[config.mk]
export PLATFORM = ihp-sg13g2
export DESIGN_NAME = calc_control_multi
export DESIGN_NICKNAME = d
export VERILOG_FILES = /design/src/rtl/calc_control_multi.sv
export SDC_FILE = /design/constraint.sdc
export NUM_CORES = 1
export LEC_CHECK = 0
export ABC_AREA = 1
export BUFFER_PORTS_ARGS = -buffer_cell sg13g2_buf_2
export CELL_PAD_IN_SITES_DETAIL_PLACEMENT = 2
export CELL_PAD_IN_SITES_GLOBAL_PLACEMENT = 2
export CORE_MARGIN = 24
export CORE_UTILIZATION = 31
export DETAILED_ROUTE_END_ITERATION = 10
export HOLD_SLACK_MARGIN = 0.12
export MAX_ROUTING_LAYER = Metal4
export PLACE_DENSITY = 0.9
export SLEW_MARGIN = 20
export SYNTH_ARGS = -nofsm -noshare
export SYNTH_HDL_FRONTEND = slang
export SYNTH_SLANG_ARGS = --single-unit
[constraint.sdc]
create_clock -name clock -period 1.8 [get_ports clock]
set_clock_uncertainty 0.2 [all_clocks]
set_input_delay 0.36 -clock clock [delete_from_list [all_inputs] [get_ports clock]]
set_output_delay 0.36 -clock clock [all_outputs]
set_load 0.01 [all_outputs]
[src/rtl/calc_control_multi.sv]
`default_nettype none
// ============================================================================
// Module   : calc_control_multi
// Purpose  : Key-pulse sequencer for a two-operand calculator with ALU handshake.
// Revision : 1.0  initial release
// ============================================================================
module calc_control_multi #(
  parameter int MAX_DIGITS  = 4,
  parameter int CNT_W       = 3,
  parameter int ALU_TIMEOUT = 16
) (
  input  logic             clock,
  input  logic             reset_n,
  input  logic             dig_in,
  input  logic             sub_in,
  input  logic             op_in,
  input  logic             ex_in,
  input  logic             bksp_in,
  input  logic             clr_in,
  input  logic             MS_in,
  input  logic             MR_in,
  input  logic             MC_in,
  input  logic             alu_done_in,
  input  logic             alu_err_in,
  output logic             load_A,
  output logic             load_B,
  output logic             bksp_A,
  output logic             bksp_B,
  output logic             load_A_mem,
  output logic             load_B_mem,
  output logic             load_mem,
  output logic             clear_mem,
  output logic             load_op,
  output logic             execute,
  output logic             chain_A,
  output logic             reset_out,
  output logic             busy,
  output logic             err,
  output logic [CNT_W-1:0] digit_cnt,
  output logic [1:0]       display_select
);

  localparam int TMO_W = (ALU_TIMEOUT > 1) ? $clog2(ALU_TIMEOUT) : 1;

  localparam logic [3:0] S_START  = 4'd0;
  localparam logic [3:0] S_A_NEG  = 4'd1;
  localparam logic [3:0] S_A      = 4'd2;
  localparam logic [3:0] S_OPR    = 4'd3;
  localparam logic [3:0] S_B_NEG  = 4'd4;
  localparam logic [3:0] S_B      = 4'd5;
  localparam logic [3:0] S_WAIT   = 4'd6;
  localparam logic [3:0] S_RESULT = 4'd7;
  localparam logic [3:0] S_ERROR  = 4'd8;

  localparam logic [CNT_W-1:0] c_one      = CNT_W'(1);
  localparam logic [CNT_W-1:0] c_max_cnt  = CNT_W'(MAX_DIGITS);
  localparam logic [TMO_W-1:0] c_tmo_last = TMO_W'(ALU_TIMEOUT - 1);

  logic [3:0]       r_state, w_state_nxt;
  logic [CNT_W-1:0] r_cnt, w_cnt_nxt;
  logic             r_neg, w_neg_nxt;
  logic [TMO_W-1:0] r_wcnt, w_wcnt_nxt;

  logic w_ld, w_ldm, w_bk, w_lop, w_exe, w_chain, w_rst;
  logic w_k_clr, w_k_ex, w_k_op, w_k_sub, w_k_dig, w_k_mr, w_k_bk;
  logic w_side_b, w_mem_ok;
  logic [3:0] w_empty_st, w_neg_st, w_dig_st;

  // Only the highest-priority pulse present is acted on.
  assign w_k_clr = clr_in;
  assign w_k_ex  = !clr_in && ex_in;
  assign w_k_op  = !clr_in && op_in;
  assign w_k_sub = !clr_in && !ex_in && !op_in && sub_in;
  assign w_k_dig = !clr_in && !ex_in && !op_in && !sub_in && dig_in;
  assign w_k_mr  = !clr_in && !ex_in && !op_in && !sub_in && !dig_in && MR_in;
  assign w_k_bk  = !clr_in && !ex_in && !op_in && !sub_in && !dig_in && !MR_in && bksp_in;

  // A and B editing share one set of transitions, steered by which operand is live.
  assign w_side_b   = (r_state == S_OPR) || (r_state == S_B_NEG) || (r_state == S_B);
  assign w_empty_st = w_side_b ? S_OPR   : S_START;
  assign w_neg_st   = w_side_b ? S_B_NEG : S_A_NEG;
  assign w_dig_st   = w_side_b ? S_B     : S_A;
  assign w_mem_ok   = (r_state != S_WAIT) && (r_state != S_ERROR);

  always_comb begin
    w_state_nxt = r_state;
    w_cnt_nxt   = r_cnt;
    w_neg_nxt   = r_neg;
    w_wcnt_nxt  = r_wcnt;
    w_ld        = 1'b0;
    w_ldm       = 1'b0;
    w_bk        = 1'b0;
    w_lop       = 1'b0;
    w_exe       = 1'b0;
    w_chain     = 1'b0;
    w_rst       = 1'b0;
    if (w_k_clr) begin
      w_state_nxt = S_START;
      w_cnt_nxt   = '0;
      w_neg_nxt   = 1'b0;
      w_rst       = 1'b1;
    end else begin
      case (r_state)
        S_START, S_OPR: begin
          if (w_k_sub) begin
            w_ld        = 1'b1;
            w_neg_nxt   = 1'b1;
            w_state_nxt = w_neg_st;
          end else if (w_k_dig) begin
            w_ld        = 1'b1;
            w_neg_nxt   = 1'b0;
            w_cnt_nxt   = c_one;
            w_state_nxt = w_dig_st;
          end else if (w_k_mr) begin
            w_ldm       = 1'b1;
            w_neg_nxt   = 1'b0;
            w_cnt_nxt   = c_max_cnt;
            w_state_nxt = w_dig_st;
          end else if (r_state == S_START) begin
            w_rst = 1'b1;
          end
        end
        S_A_NEG, S_B_NEG: begin
          if (w_k_sub || w_k_bk) begin
            w_bk        = 1'b1;
            w_neg_nxt   = 1'b0;
            w_state_nxt = w_empty_st;
          end else if (w_k_dig) begin
            w_ld        = 1'b1;
            w_cnt_nxt   = c_one;
            w_state_nxt = w_dig_st;
          end else if (w_k_mr) begin
            w_ldm       = 1'b1;
            w_cnt_nxt   = c_max_cnt;
            w_state_nxt = w_dig_st;
          end
        end
        S_A, S_B: begin
          if (w_k_op && !w_side_b) begin
            w_lop       = 1'b1;
            w_cnt_nxt   = '0;
            w_neg_nxt   = 1'b0;
            w_state_nxt = S_OPR;
          end else if (w_k_ex && w_side_b) begin
            w_exe       = 1'b1;
            w_wcnt_nxt  = '0;
            w_state_nxt = S_WAIT;
          end else if (w_k_dig) begin
            if (r_cnt < c_max_cnt) begin
              w_ld      = 1'b1;
              w_cnt_nxt = r_cnt + c_one;
            end
          end else if (w_k_mr) begin
            w_ldm     = 1'b1;
            w_cnt_nxt = c_max_cnt;
          end else if (w_k_bk) begin
            w_bk      = 1'b1;
            w_cnt_nxt = r_cnt - c_one;
            // Removing the last digit leaves only the sign, if there was one.
            if (r_cnt == c_one) begin
              w_state_nxt = r_neg ? w_neg_st : w_empty_st;
            end
          end
        end
        S_WAIT: begin
          if (alu_done_in) begin
            w_state_nxt = alu_err_in ? S_ERROR : S_RESULT;
          end else if (r_wcnt == c_tmo_last) begin
            w_state_nxt = S_ERROR;
          end else begin
            w_wcnt_nxt = r_wcnt + TMO_W'(1);
          end
        end
        S_RESULT: begin
          if (w_k_op) begin
            w_chain     = 1'b1;
            w_lop       = 1'b1;
            w_cnt_nxt   = '0;
            w_neg_nxt   = 1'b0;
            w_state_nxt = S_OPR;
          end
        end
        S_ERROR: begin
        end
        default: begin
          w_state_nxt = S_START;
        end
      endcase
    end
  end

  always_ff @(posedge clock or negedge reset_n) begin
    if (!reset_n) begin
      r_state <= S_START;
      r_cnt   <= '0;
      r_neg   <= 1'b0;
      r_wcnt  <= '0;
    end else begin
      r_state <= w_state_nxt;
      r_cnt   <= w_cnt_nxt;
      r_neg   <= w_neg_nxt;
      r_wcnt  <= w_wcnt_nxt;
    end
  end

  // Mealy strobes are forced low while reset is held.
  assign load_A     = reset_n && w_ld  && !w_side_b;
  assign load_B     = reset_n && w_ld  &&  w_side_b;
  assign bksp_A     = reset_n && w_bk  && !w_side_b;
  assign bksp_B     = reset_n && w_bk  &&  w_side_b;
  assign load_A_mem = reset_n && w_ldm && !w_side_b;
  assign load_B_mem = reset_n && w_ldm &&  w_side_b;
  assign load_mem   = reset_n && MS_in && w_mem_ok;
  assign clear_mem  = reset_n && MC_in && w_mem_ok;
  assign load_op    = reset_n && w_lop;
  assign execute    = reset_n && w_exe;
  assign chain_A    = reset_n && w_chain;
  assign reset_out  = reset_n && w_rst;

  assign busy      = (r_state == S_WAIT);
  assign err       = (r_state == S_ERROR);
  assign digit_cnt = r_cnt;

  always_comb begin
    case (r_state)
      S_OPR, S_B_NEG, S_B, S_WAIT: display_select = 2'b01;
      S_RESULT:                    display_select = 2'b10;
      S_ERROR:                     display_select = 2'b11;
      default:                     display_select = 2'b00;
    endcase
  end

endmodule
`default_nettype wire

==> Yosys cells after proc, flatten, opt, wreduce, memory -nomap -nowiden <==
Cells that the tools add are included.
{ "word_totals": {"word_cells": 180, "input_bits": 13, "reg_bits": 12, "output_inout_bits": 19} }
{ "classes": {"bitwise_logic": 1, "mux": 88, "order_cmp": 1, "eq_ne": 31, "addsub": 3, "reduce_logical": 52} }
{ "ops": {"columns": ["operator", "count"], "rows": [
  ["4-bit 2-to-1 mux", 19],
  ["3-bit 2-to-1 mux", 15],
  ["1-bit 2-to-1 mux", 44],
  ["1-bit logical AND", 31],
  ["5-bit != test, second input constant", 6],
  ["4-bit one-hot mux with 6 select lines", 1],
  ["4-bit by 3-bit equality test with 1-bit output, second input constant", 4],
  ["3-bit != test, second input constant", 5],
  ["7-bit AND reduction", 2],
  ["3-bit one-hot mux with 4 select lines", 1],
  ["2-bit != test, second input constant", 5],
  ["4-bit by 2-bit equality test with 1-bit output, second input constant", 2],
  ["4-bit equality test, second input constant", 2],
  ["4-bit by 3-bit != test with 1-bit output, second input constant", 2],
  ["4-bit != test, second input constant", 2],
  ["4-bit one-hot mux with 2 select lines", 1],
  ["1-bit zero test", 7],
  ["6-bit != test, second input constant", 1],
  ["1-bit one-hot mux with 3 select lines", 2],
  ["2-bit one-hot mux with 3 select lines", 1],
  ["6-bit AND reduction", 1],
  ["2-bit OR reduction", 3],
  ["5-bit AND reduction", 1],
  ["5-bit nonzero test", 1],
  ["14 further kinds", 17]
]} }

==> Logic depth before layout (Yosys ltp) <==
Gate-level depths: netlist of run 1.
{ "depth": {"word_depth": 16, "mapped_depth": 13} }

==> Worst setup path after synthesis of run 1 <==
Ideal clock, no wire load.
{ "synth_timing": {"path_kind": "input to output", "from": "input port clr_in", "to": "output port load_A", "arrival_ps": 1030, "setup_slack_ps": 210, "path_stages": 9, "required_ps": 1240, "cell_sequence": "nor2_2 > nand2_1 > nor2_1 > inv_1 > nor2_1 > inv_1 > a21oi_1 > nand2_1 > nor2_1"} }
{ "synth_via": {"elab_chain_cells": 13, "word_cells_on_any_way": 24, "classes_between": "mux (8); reduce/logical (16)"} }
{ "synth_lines": {"columns": ["element", "line", "rtl"], "rows": [
  ["from (decl)", "19", "input logic clr_in,"],
  ["1-bit zero test", null, null],
  ["1-bit logical AND (2 in series)", "73, 74, 76", null],
  ["1-bit logical AND", "74, 76", null],
  ["1-bit logical AND (3 in series)", "76", "assign w_k_bk = !clr_in && !ex_in && !op_in && !sub_in && !dig_in && !MR_in && bksp_in;"],
  ["1-bit logical OR", "124", "if (w_k_sub || w_k_bk) begin"],
  ["1-bit 2-to-1 mux", "124", null],
  ["1-bit one-hot mux with 3 select lines", "103", "case (r_state)"],
  ["1-bit 2-to-1 mux *", "97", "if (w_k_clr) begin"],
  ["1-bit logical AND * (2 in series)", "207", "assign load_A = reset_n && w_ld && !w_side_b;"],
  ["to (decl)", "25", "output logic load_A,"]
]} }
Mark *: on every way between the ends. The rest lies on a longest branch, timed or not.

==> Worst setup path in the final report of run 1 <==
{ "layout_timing": {"from": "input port clr_in", "to": "output port bksp_B"} }
{ "layout_via": {"elab_chain_cells": 16, "word_cells_on_any_way": 25, "classes_between": "mux (8); reduce/logical (17)"} }
{ "layout_lines": {"columns": ["element", "line", "rtl"], "rows": [
  ["1-bit zero test", null, null],
  ["1-bit logical AND (2 in series)", null, null],
  ["1-bit logical AND", "74, 75, 76", null],
  ["1-bit logical AND", "75, 76", null],
  ["1-bit logical AND (2 in series)", "76", null],
  ["1-bit 2-to-1 mux", "156", "end else if (w_k_bk) begin"],
  ["1-bit 2-to-1 mux", "153", "end else if (w_k_mr) begin"],
  ["1-bit 2-to-1 mux", "148", "end else if (w_k_dig) begin"],
  ["1-bit 2-to-1 mux", "144", "end else if (w_k_ex && w_side_b) begin"],
  ["1-bit 2-to-1 mux", "139", "if (w_k_op && !w_side_b) begin"],
  ["1-bit one-hot mux with 2 select lines", "103", null],
  ["1-bit 2-to-1 mux *", "97", null],
  ["1-bit logical AND * (2 in series)", "210", "assign bksp_B = reset_n && w_bk && w_side_b;"],
  ["to (decl)", "28", "output logic bksp_B,"]
]} }
Marked as above.

==> key figures, run 1 <==
Status
  – Status: finished with violations
  – Failing checks: negative setup slack

Drt
  – Avg WL per Cell: 29.49 um
  – DR vias: 1,876
  – # DRC: 0
  – Final wirelength: 9465 um
  – WL Metal4: 323 um
  – Initial DRT Pass Iterations: 4
  – Uppermost layer routed: Metal4
  – Wl on Metal2: 5213 um
  – Via density: 5.844
  – Final ANT Viol Nets: 0
  – 1st-iter DRT viols: 104
  – Routed length on Metal3: 3928 um

Layout
  – Most frequent cells in the layout: buf_1 (57), nand2_1 (46), buf_2 (34)
  – Sequential cell area: 595.1 um^2
  – Nets: 336
  – Post-route cell area: 3286 um^2
  – Synthesis-to-finish area growth: 40.17%
  – Share of cells above drive strength 1: 29.60%
  – Fill count: 542
  – Commonest non-fill, non-tap cell in the layout: buf_1
  – Area of the multi-input gates: 1608 um^2
  – Antenna cells: 0

Floorplan
  – Die ar.: 18,210 um^2
  – N_taps: 0
  – Core Region: 7225 um^2
  – Die Y: 135.0 um
  – Site Rows: 22
  – Die width: 135.0 um
  – I/O pin cnt: 32
  – Initial Util: 32.45%

Run
  – Max Cap Viol: 0

Worst setup path
  – R2R Setup Slk: 0.07 ns
  – Critical path arrival: 1.30 ns
  – Critical Path Source Type: primary input
  – Max FO, Critical Path: 3
  – Worst setup path class: in -> out
  – CP endpoint kind: output pin
  – CP Data Required Time: 1.24 ns

Logic synthesis
  – Post-synthesis sequential area ratio: 25.08%
  – Syn. warnings: 1
  – Post-Syn Instances: 223
  – Seq cells post-synth: 12
  – Synth unique cells: 22
  – Avg Inst Size Synth: 10.51 um^2
  – Mapped cell area: 2344 um^2
  – Syn nets: 236

STA
  – RSZ-0062 raised after global routing: true
  – Final Cycle Share: 103.6%
  – Finish-stage setup viols: 5
  – Worst Tran Pin Value: 0.2320 ns
  – Hold Fails Final Rpt: 0
  – Hold_ws: 0.1327 ns
  – Pins over their fanout limit: 0
  – Slew HR: 90.75%
  – Peak Freq: 0.5363 GHz
  – Max Slew Vio Count: 0
  – Tmin final: 1.864 ns
  – Final worst slack: -0.06450 ns

Pwr
  – Leakage: 252.7 nW
  – Peak supply drop: 2494 uV
  – Overall power: 0.0006673 W
  – P per Cell Area: 203.1 nW/um^2

Place
  – Routability cong.: 0.5974
  – Placement-stage cell area: 2771 um^2
  – Worst slack at placement: -0.01883 ns
  – PortBufs: 31
  – Detailed Place HPWL: 6345 um

CTS
  – Root Buffer: buf_4
  – CTS tree: built
  – # clock sinks: 12
  – Clock Latency Late Sink: 0.17 ns
  – Cts bufs inserted: 3
  – Clock Tree Buf Depth: 2
  – H-tree depth: 1
  – Clock-pin slew on the worst setup and hold paths: 0.04 ns

Global routing
  – Gr ovfl total: 0
  – Initial antenna violation count: 0
  – GRT Util Overall: 8.362%
  – Largest net degree at the start of global routing: 9
  – First-pass GRT wire length: 12,380 um
  – Number of global-route vias before repair: 1,842

Worst hold path
  – Hold Crit Class: reg -> reg
## state kept, by name, indices dropped and copies added, names as in the netlist
signal     flops
r_wcnt         4
r_state        4
digit_cnt      3
r_neg          1
## routing by layer
metal,global-route usage [%],vias to the layer above
Metal5,-,-
Metal4,0,0
Metal3,9.358,38
Metal2,15.43,916
Metal1,-,922
## cells by family after synthesis
family	share of synthesized area [%]
and+or+nand+nor	51.86
buffers and inverters	9.056
AOI/OAI and AO/OA	13.39
DFF	25.08
xor gates and xnor gates	0.6192
## synth_stat cells (all sizes together)
master	number	area, um^2
dfrbpq	12	587.9
xnor2	1	14.52
nand2b	5	45.36
a21o	1	12.70
a21oi	14	132.5
nor3	11	128.8
nand2	62	486.3
a22oi	3	32.55
nor2b	5	48.99
nand4	1	10.89
nor2	38	304.8
and2	1	9.072
o21ai	15	136.1
nand3	20	181.4
inv	34	212.3
## metrics by stage
step | utilization, % | setup TNS (ns) | std cells
CTS | 41.29 | -0.007103 | 293
global placement | 38.35 | 0 | 274
floorplan | - | 0 | 223
global route | 45.48 | -1.196 | 321
finish | 45.48 | -0.1890 | 321
detailed placement | 38.35 | -0.04163 | 274
## worst max-delay path: stages
cell and delay, ns:
buf_16 0.06, nor2_2 0.09, nand3_1 0.16, nor2_2 0.11, nand2_2 0.10, inv_2 0.06
nand2_2 0.06, a21o_1 0.15, nor2_2 0.06, buf_2 0.09
## layout make-up
cell class,count,share of cell area [%]
clock buffer,3,1.325
inverter,34,6.571
multi-input combinational,177,48.92
sequential,12,18.11
timing repair buffer,95,25.07
## where the power goes
part	total (W)	internal [W]	switching [W]
sequential	0.000386	0.000370	0.0000163
combinational	0.000165	0.0000674	0.0000974
clock	0.000116	0.0000613	0.0000549
## final timing paths
check,from,endpoint,cells after the start
min in group asynchronous,reset_n,r_state[2]$_DFFE_PN0P_,1
max in group asynchronous,reset_n,digit_cnt[0]$_DFFE_PN0P_,2
worst min register to register,r_neg$_DFFE_PN0P_,r_neg$_DFFE_PN0P_,2
worst max-delay path,clr_in,bksp_B,10
worst min-delay path,r_neg$_DFFE_PN0P_,r_neg$_DFFE_PN0P_,2
worst max register to register,r_state[3]$_DFFE_PN0P_,r_neg$_DFFE_PN0P_,17
## repair_timing
action | 4_1_cts | 5_1_grt
gates resized for setup | 12 | 16
hold buffers | 2 | 0
hold endpoints to repair | 2 | 0
pin swaps | 7 | 14
setup buffers | 14 | 29
setup endpoints to repair | 7 | 10
No activity file was read; power rests on OpenSTA's default activity.
==> run 2: changes to the inputs <==
--- a/config.mk
+++ b/config.mk
@@ -6,7 +6,7 @@
 export NUM_CORES = 1
 export LEC_CHECK = 0
 export ABC_AREA = 1
-export BUFFER_PORTS_ARGS = -buffer_cell sg13g2_buf_2
+export BUFFER_PORTS_ARGS = -buffer_cell sg13g2_buf_4
 export CELL_PAD_IN_SITES_DETAIL_PLACEMENT = 2
 export CELL_PAD_IN_SITES_GLOBAL_PLACEMENT = 2
 export CORE_MARGIN = 24
@@ -15,7 +15,7 @@
 export HOLD_SLACK_MARGIN = 0.12
 export MAX_ROUTING_LAYER = Metal4
 export PLACE_DENSITY = 0.9
-export SLEW_MARGIN = 20
+export SLEW_MARGIN = 25
 export SYNTH_ARGS = -nofsm -noshare
 export SYNTH_HDL_FRONTEND = slang
 export SYNTH_SLANG_ARGS = --single-unit
==> run 2 against run 1 <==
Against the previous run: the flow still finishes with violations (negative setup slack); combinational power about the same; worst setup slack better by 0.032 ns; wire length down 3.4%; die area unchanged; sequential cell count unchanged; sequential share of layout area down 0.63 points; register-to-register slack worse by 0.04 ns; power up 0.22%; global-route usage up 0.57 points; worst hold slack better by 0.0089 ns; largest cell class unchanged; largest power group unchanged; highest routed layer unchanged.
==> key figures, run 2 (synthesized netlist as in run 1, its figures left out) <==
Floorplan
  – N_taps: 0 (unchanged)
  – Die Y: 135.0 um (unchanged)
  – Site Rows: 22 (unchanged)
  – Initial Util: 32.45% (unchanged)
  – Core Region: 7225 um^2 (unchanged)
  – Die ar.: 18,210 um^2 (unchanged)
  – Die width: 135.0 um (unchanged)
  – I/O pin cnt: 32 (unchanged)

Global routing
  – Largest net degree at the start of global routing: 9 (unchanged)
  – Initial antenna violation count: 0 (unchanged)
  – Gr ovfl total: 0 (unchanged)
  – First-pass GRT wire length: 13,210 um (+6.7%)
  – GRT Util Overall: 8.929% (+0.57 points)
  – Number of global-route vias before repair: 1,961 (+6.5%)

Status
  – Failing checks: negative setup slack
  – Status: finished with violations

Worst setup path
  – Critical path arrival: 1.27 ns (-0.03 ns)
  – Reg2reg start: r_state[3]$_DFFE_PN0P_
  – R2R Setup Slk: 0.03 ns (-0.04 ns)
  – R2R cell count: 11 (-6)
  – Max FO, Critical Path: 5 (+2)
  – Critical Path Source Type: flop
  – FF-to-FF End: r_neg$_DFFE_PN0P_
  – CP endpoint kind: output pin
  – Worst setup path class: reg -> out
  – CP Data Required Time: 1.24 ns (about the same)

Drt
  – 1st-iter DRT viols: 96 (-7.7%)
  – Initial DRT Pass Iterations: 4 (unchanged)
  – Final ANT Viol Nets: 0 (unchanged)
  – Final wirelength: 9147 um (-3.4%)
  – Avg WL per Cell: 28.76 um (-2.4%)
  – Via density: 5.931 (+1.5%)
  – DR vias: 1,886 (+0.53%)
  – # DRC: 0 (unchanged)

STA
  – Max Slew Vio Count: 0 (unchanged)
  – Finish-stage setup viols: 4 (-1)
  – Pins over their fanout limit: 0 (unchanged)
  – Tmin final: 1.832 ns (-0.03218 ns)
  – Final Cycle Share: 101.8% (-1.8 points)
  – Slew HR: 90.00% (-0.75 points)
  – Worst Tran Pin Value: 0.2509 ns (+0.01884 ns)
  – RSZ-0062 raised after global routing: true
  – Peak Freq: 0.5458 GHz (+1.8%)
  – Final worst slack: -0.03231 ns (+0.03218 ns)
  – Hold Fails Final Rpt: 0 (unchanged)

CTS
  – Clock-pin slew on the worst setup and hold paths: 0.05 ns (about the same)
  – Clock Tree Buf Depth: 2 (unchanged)
  – CTS tree: built
  – H-tree depth: 1 (unchanged)
  – Root Buffer: buf_4
  – Clock Latency Late Sink: 0.18 ns (about the same)
  – # clock sinks: 12 (unchanged)
  – Cts bufs inserted: 3 (unchanged)

Pwr
  – Leakage: 249.4 nW (-1.3%)
  – Switching portion of total power: 25.27% (about the same)
  – P_sw: 0.0001690 W (+0.18%)
  – Overall power: 0.0006688 W (+0.22%)
  – Peak supply drop: 2074 uV (-17%)
  – P per Cell Area: 196.5 nW/um^2 (-3.3%)
  – Int Pwr: 0.0004996 W (+0.23%)
  – Clk network pwr share: 17.8% (+0.3 points)
  – Combinational share of power: 24.4% (-0.3 points)
  – Reg power frac: 57.8% (about the same)

Place
  – PortBufs: 31 (unchanged)
  – Placed cell count: 279 (+1.8%)
  – Worst slack at placement: -0.01970 ns (-0.0008719 ns)
  – Detailed Place HPWL: 6385 um (+0.63%)
  – Routability cong.: 0.6139 (+2.8%)

Layout
  – Most frequent cells in the layout: buf_1 (53), nand2_1 (42), buf_4 (34)
  – Synthesis-to-finish area growth: 45.20%
  – Commonest non-fill, non-tap cell in the layout: buf_1
  – Fill count: 533 (-1.7%)
  – Antenna cells: 0 (unchanged)
  – Nets: 333 (-0.89%)
  – Share of cells above drive strength 1: 33.02% (+3.4 points)
  – Layout Cells excl Fill: 318 (-0.93%)

Worst hold path
  – Min-delay src: r_wcnt[2]$_DFFE_PN0P_
  – WHS Path Cells: 2 (unchanged)
  – Hold Path End: r_wcnt[2]$_DFFE_PN0P_
  – Hold Crit Class: reg -> reg

Run
  – Max Cap Viol: 0 (unchanged)
-- run 2: changes by cell type in the layout (fill, tap and decap cells not counted), sizes merged --
cell         previous run  this run
buf                    96        94
dlygate4sd3             2         1
-- run 2: worst max path at each step --
stage | start | to | slack (ns) | depth (start not counted)
after detailed placement | clr_in | bksp_A | -0.02 | 10
after CTS | op_in | bksp_B | -0.01 | 10
after floorplan | clr_in | load_A | 0.21 | 9
final | r_state[3]$_DFFE_PN0P_ | load_B | -0.03 | 10
after global routing | r_state[3]$_DFFE_PN0P_ | load_B | -0.12 | 10
after global placement | clr_in | bksp_B | 0.04 | 10
-- run 2: timing repair --
item	4_1_cts	5_1_grt
endpoints found under the hold margin	1	0
pin swaps	7	15
gates resized for setup	10	23
setup buffers	21	18
hold buffers	1	0
endpoints found under the setup margin	6	15
-- run 2: routing by layer --
| metal | track usage (%) | vias to the layer above | routed length [um] | part of all wire, % |
|---|---|---|---|---|
| Metal4 | 0.3850 | 0 | 324 | 3.5 |
| Metal3 | 9.929 | 47 | 3973 | 43 |
| Metal1 | - | 912 | - | - |
| Metal2 | 16.17 | 927 | 4849 | 53 |
| Metal5 | - | - | 0 | 0 |
-- run 2: power groups by stage --
stage | registers, W | logic [W] | clock network, W
2_1_floorplan | 0.000385 | 0.0000710 | 0
3_3_place_gp | 0.000389 | 0.000131 | 0
3_5_place_dp | 0.000389 | 0.000134 | 0
4_1_cts | 0.000386 | 0.000140 | 0.000120
5_1_grt | 0.000388 | 0.000179 | 0.000130
6_report | 0.000387 | 0.000163 | 0.000119
-- run 2: critical path, cell delays in order (launching register included) --
cell	delay, ns
dfrbpq_2	0.22
nor2_2	0.13
buf_1	0.11
and2_2	0.12
nor2_2	0.06
nor2_2	0.09
inv_2	0.05
a21oi_2	0.07
nand2_2	0.08
nor2_2	0.06
buf_4	0.10
-- run 2: area by class of cell --
type	count	area [um^2]	area share, %
Clock buffer	3	43.55	1.279
Inverter	34	215.9	6.343
Multi-Input combinational cell	177	1635	48.03
Sequential cell	12	595.1	17.48
Timing Repair Buffer	92	914.5	26.87
-- run 2: stage by stage --
step	hold WS [ns]	TNS, ns	instance area, um^2	utilization [%]
final	0.1415	-0.1077	3404	47.11
after global routing	0.1619	-0.9899	3404	47.11
after CTS	0.1411	-0.01049	3222	44.60
after detailed placement	0.09854	-0.03917	2981	41.26
after global placement	0.09041	0	2981	41.26
after floorplan	0.07157	0	2344	-
==> run 3: changes to the inputs <==
--- a/config.mk
+++ b/config.mk
@@ -7,14 +7,14 @@
 export LEC_CHECK = 0
 export ABC_AREA = 1
 export BUFFER_PORTS_ARGS = -buffer_cell sg13g2_buf_4
-export CELL_PAD_IN_SITES_DETAIL_PLACEMENT = 2
-export CELL_PAD_IN_SITES_GLOBAL_PLACEMENT = 2
+export CELL_PAD_IN_SITES_DETAIL_PLACEMENT = 1
+export CELL_PAD_IN_SITES_GLOBAL_PLACEMENT = 1
 export CORE_MARGIN = 24
-export CORE_UTILIZATION = 31
+export CORE_UTILIZATION = 40
 export DETAILED_ROUTE_END_ITERATION = 10
 export HOLD_SLACK_MARGIN = 0.12
 export MAX_ROUTING_LAYER = Metal4
-export PLACE_DENSITY = 0.9
+export PLACE_DENSITY = 0.91
 export SLEW_MARGIN = 25
 export SYNTH_ARGS = -nofsm -noshare
 export SYNTH_HDL_FRONTEND = slang
==> run 3 against run 2 <==
Against the previous run: the run still ends with negative setup slack unresolved; clock power shrank 3%; sequential power about the same; register-to-register slack gained 0.12 ns; largest cell class unchanged.
==> key figures, run 3 (synthesized netlist as in run 1, its figures left out) <==
Status
  – Status: finished with violations
  – Failing checks: negative setup slack

Worst setup path
  – Max FO, Critical Path: 5 (unchanged)
  – Crit path max-delay cell type: dfrbpq_2
  – CP cell instances: nor2_2 -> buf_1 -> nand2_1 -> nand2_2 -> nand3_1 -> inv_2 -> nand2_2 -> nor2_1 -> buf_4
  – Buf+Inv Stages, Crit Path: 3 (unchanged)
  – R2R cell count: 11 (unchanged)
  – Worst setup path class: reg -> out
  – Crit-path max cell delay: 0.23 ns (about the same)
  – R2R Setup Slk: 0.15 ns (+0.12 ns)
  – CP endpoint kind: output pin
  – Critical Path Source Type: flop
  – FF-to-FF End: r_neg$_DFFE_PN0P_
  – CP Data Required Time: 1.24 ns (about the same)
  – CP startpoint: r_state[3]$_DFFE_PN0P_
  – Most used cell along the critical path: nand2_2
  – Critical path arrival: 1.28 ns (about the same)
  – Delay-heaviest family, CP: simple AND/OR/NAND/NOR gates
  – Reg2reg start: r_state[1]$_DFFE_PN0P_

CTS
  – Root Buffer: buf_4
  – Clock Latency Late Sink: 0.17 ns (about the same)
  – Clock-pin slew on the worst setup and hold paths: 0.05 ns (about the same)
  – CTS tree: built
  – H-tree depth: 1 (unchanged)
  – # clock sinks: 12 (unchanged)
  – Clock Tree Buf Depth: 2 (unchanged)
  – Cts bufs inserted: 3 (unchanged)

Global routing
  – Initial antenna violation count: 0 (unchanged)
  – First-pass GRT wire length: 11,020 um (-17%)
  – Gr ovfl total: 0 (unchanged)
  – Largest net degree at the start of global routing: 9 (unchanged)
  – Number of global-route vias before repair: 1,688 (-14%)
  – GRT Util Overall: 8.453% (-0.48 points)

Pwr
  – P_sw: 0.0001496 W (-11%)
  – Int Pwr: 0.0004941 W (-1.1%)
  – Switching portion of total power: 23.24% (-2.0 points)
  – P per Cell Area: 198.9 nW/um^2 (+1.2%)
  – Combinational share of power: 22.2% (-2.2 points)
  – Leakage: 124.3 nW (-50%)
  – Clk network pwr share: 17.9% (about the same)
  – Peak supply drop: 747.8 uV (-64%)
  – Reg power frac: 59.9% (+2.1 points)

Drt
  – Routed length on Metal3: 3092 um (-22%)
  – Initial DRT Pass Iterations: 4 (unchanged)
  – 1st-iter DRT viols: 140 (+46%)
  – Via density: 5.760 (-2.9%)
  – Wl on Metal2: 4024 um (-17%)
  – Final ANT Viol Nets: 0 (unchanged)
  – # DRC: 0 (unchanged)
  – WL Metal4: 330 um (+1.9%)
  – DR vias: 1,705 (-9.6%)
  – Final wirelength: 7447 um (-19%)
  – Avg WL per Cell: 25.16 um (-13%)

Place
  – Routability cong.: 0.6355 (+3.5%)
  – Placement-stage cell area: 2896 um^2 (-2.9%)
  – PortBufs: 31 (unchanged)
  – Placed cell count: 268 (-3.9%)
  – Detailed Place HPWL: 5614 um (-12%)

STA
  – Hold_ws: 0.1279 ns (-0.01358 ns)
  – RSZ-0062 raised after global routing: true
  – Max Slew Vio Count: 0 (unchanged)
  – Final worst slack: -0.03656 ns (-0.004244 ns)
  – Worst Tran Pin Value: 0.2391 ns (-0.01174 ns)
  – Hold Fails Final Rpt: 0 (unchanged)
  – Pins over their fanout limit: 0 (unchanged)
  – Tmin final: 1.837 ns (+0.004244 ns)
  – Final Cycle Share: 102.0% (+0.24 points)
  – Fin Setup TNS: -0.1124 ns (-0.004738 ns)
  – Slew HR: 90.46% (+0.47 points)
  – Finish-stage setup viols: 5 (+1)
  – Peak Freq: 0.5445 GHz (-0.23%)

Layout
  – Post-route cell area: 3237 um^2 (-4.9%)
  – Synthesis-to-finish area growth: 38.08%
  – Antenna cells: 0 (unchanged)
  – Commonest non-fill, non-tap cell in the layout: nand2_1
  – Nets: 311 (-6.6%)
  – Most frequent cells in the layout: nand2_1 (48), buf_1 (34), buf_4 (32)
  – Post-layout util: 59.05% (+12 points)
  – Area of the multi-input gates: 1597 um^2 (-2.3%)
  – Layout Cells excl Fill: 296 (-6.9%)
  – Sequential cell area: 595.1 um^2 (unchanged)
  – Fill count: 443 (-17%)
  – Share of cells above drive strength 1: 30.07% (-3.0 points)

Worst hold path
  – Hold Crit Class: reg -> reg
  – WHS Path Cells: 2 (unchanged)
  – Min-delay src: r_wcnt[0]$_DFFE_PN0P_
  – Hold Path End: r_wcnt[0]$_DFFE_PN0P_

Floorplan
  – Die Y: 124.6 um (-7.7%)
  – Core Region: 5481 um^2 (-24%)
  – N_taps: 0 (unchanged)
  – I/O pin cnt: 32 (unchanged)
  – Site Rows: 19 (-14%)
  – Die ar.: 15,510 um^2 (-15%)
  – Initial Util: 42.77% (+10 points)
  – Die width: 124.6 um (-7.7%)

Run
  – Max Cap Viol: 0 (unchanged)
[run 3: cell types whose count changed in the layout (fill, tap and decap cells not counted), moves of 3 or more]
cell,change
buf_1,-19
buf_2,-5
buf_8,+3
nand2_1,+6
nand2_2,-6
nor2_1,+3
nor2_2,-3
[run 3: through the flow]
stage	worst slack [ns]	power [W]
floorplan	0.2102	0.0004558
global route	-0.1245	0.0006755
CTS	-0.008208	0.0006383
global placement	0.05727	0.0005111
detailed placement	-0.01284	0.0005167
finish	-0.03656	0.0006438
[run 3: what timing repair did]
action                                  CTS  global route
endpoints found under the setup margin    6            10
setup buffers                             8            16
pin swaps                                 5            12
resized for setup                         7            16
hold endpoints to repair                  2             0
hold buffers                              2             0
[run 3: power by group through the flow]
stage / Combinational, W / Sequential [W] / Clock (W)
5_1_grt: 0.000159 / 0.000386 / 0.000129
3_3_place_gp: 0.000123 / 0.000389 / 0
3_5_place_dp: 0.000128 / 0.000389 / 0
4_1_cts: 0.000134 / 0.000385 / 0.000119
6_report: 0.000143 / 0.000385 / 0.000115
2_1_floorplan: 0.0000710 / 0.000385 / 0
[run 3: worst max path at each step]
stage                            to  depth (start not counted)
after floorplan              load_A                          9
after global placement    reset_out                          9
after detailed placement     bksp_A                         10
after CTS                    bksp_A                         10
after global routing        execute                          9
final                       execute                          9
[run 3: final cells by class]
class                           count  area share (%)
Clock buffer                        3           1.345
Timing Repair Buffer               70           24.38
Multi-Input combinational cell    177           49.33
Inverter                           34           6.558
Sequential cell                    12           18.39
[run 3: tightest hold or removal path: cells and delay by family (launching register included)]
| kind | cells | cell delay, ns |
|---|---|---|
| AO/OA/AOI/OAI | 1 | 0.05 |
| buffers and inverters | 1 | 0.04 |
| flip-flops | 1 | 0.21 |
[run 3: routing by layer]
metal / vias to the layer above / share of wire, % / track usage [%]
Metal5: - / 0 / -
Metal4: 0 / 4.4 / 0
Metal3: 49 / 42 / 9.207
Metal2: 791 / 54 / 15.93
Metal1: 865 / - / -
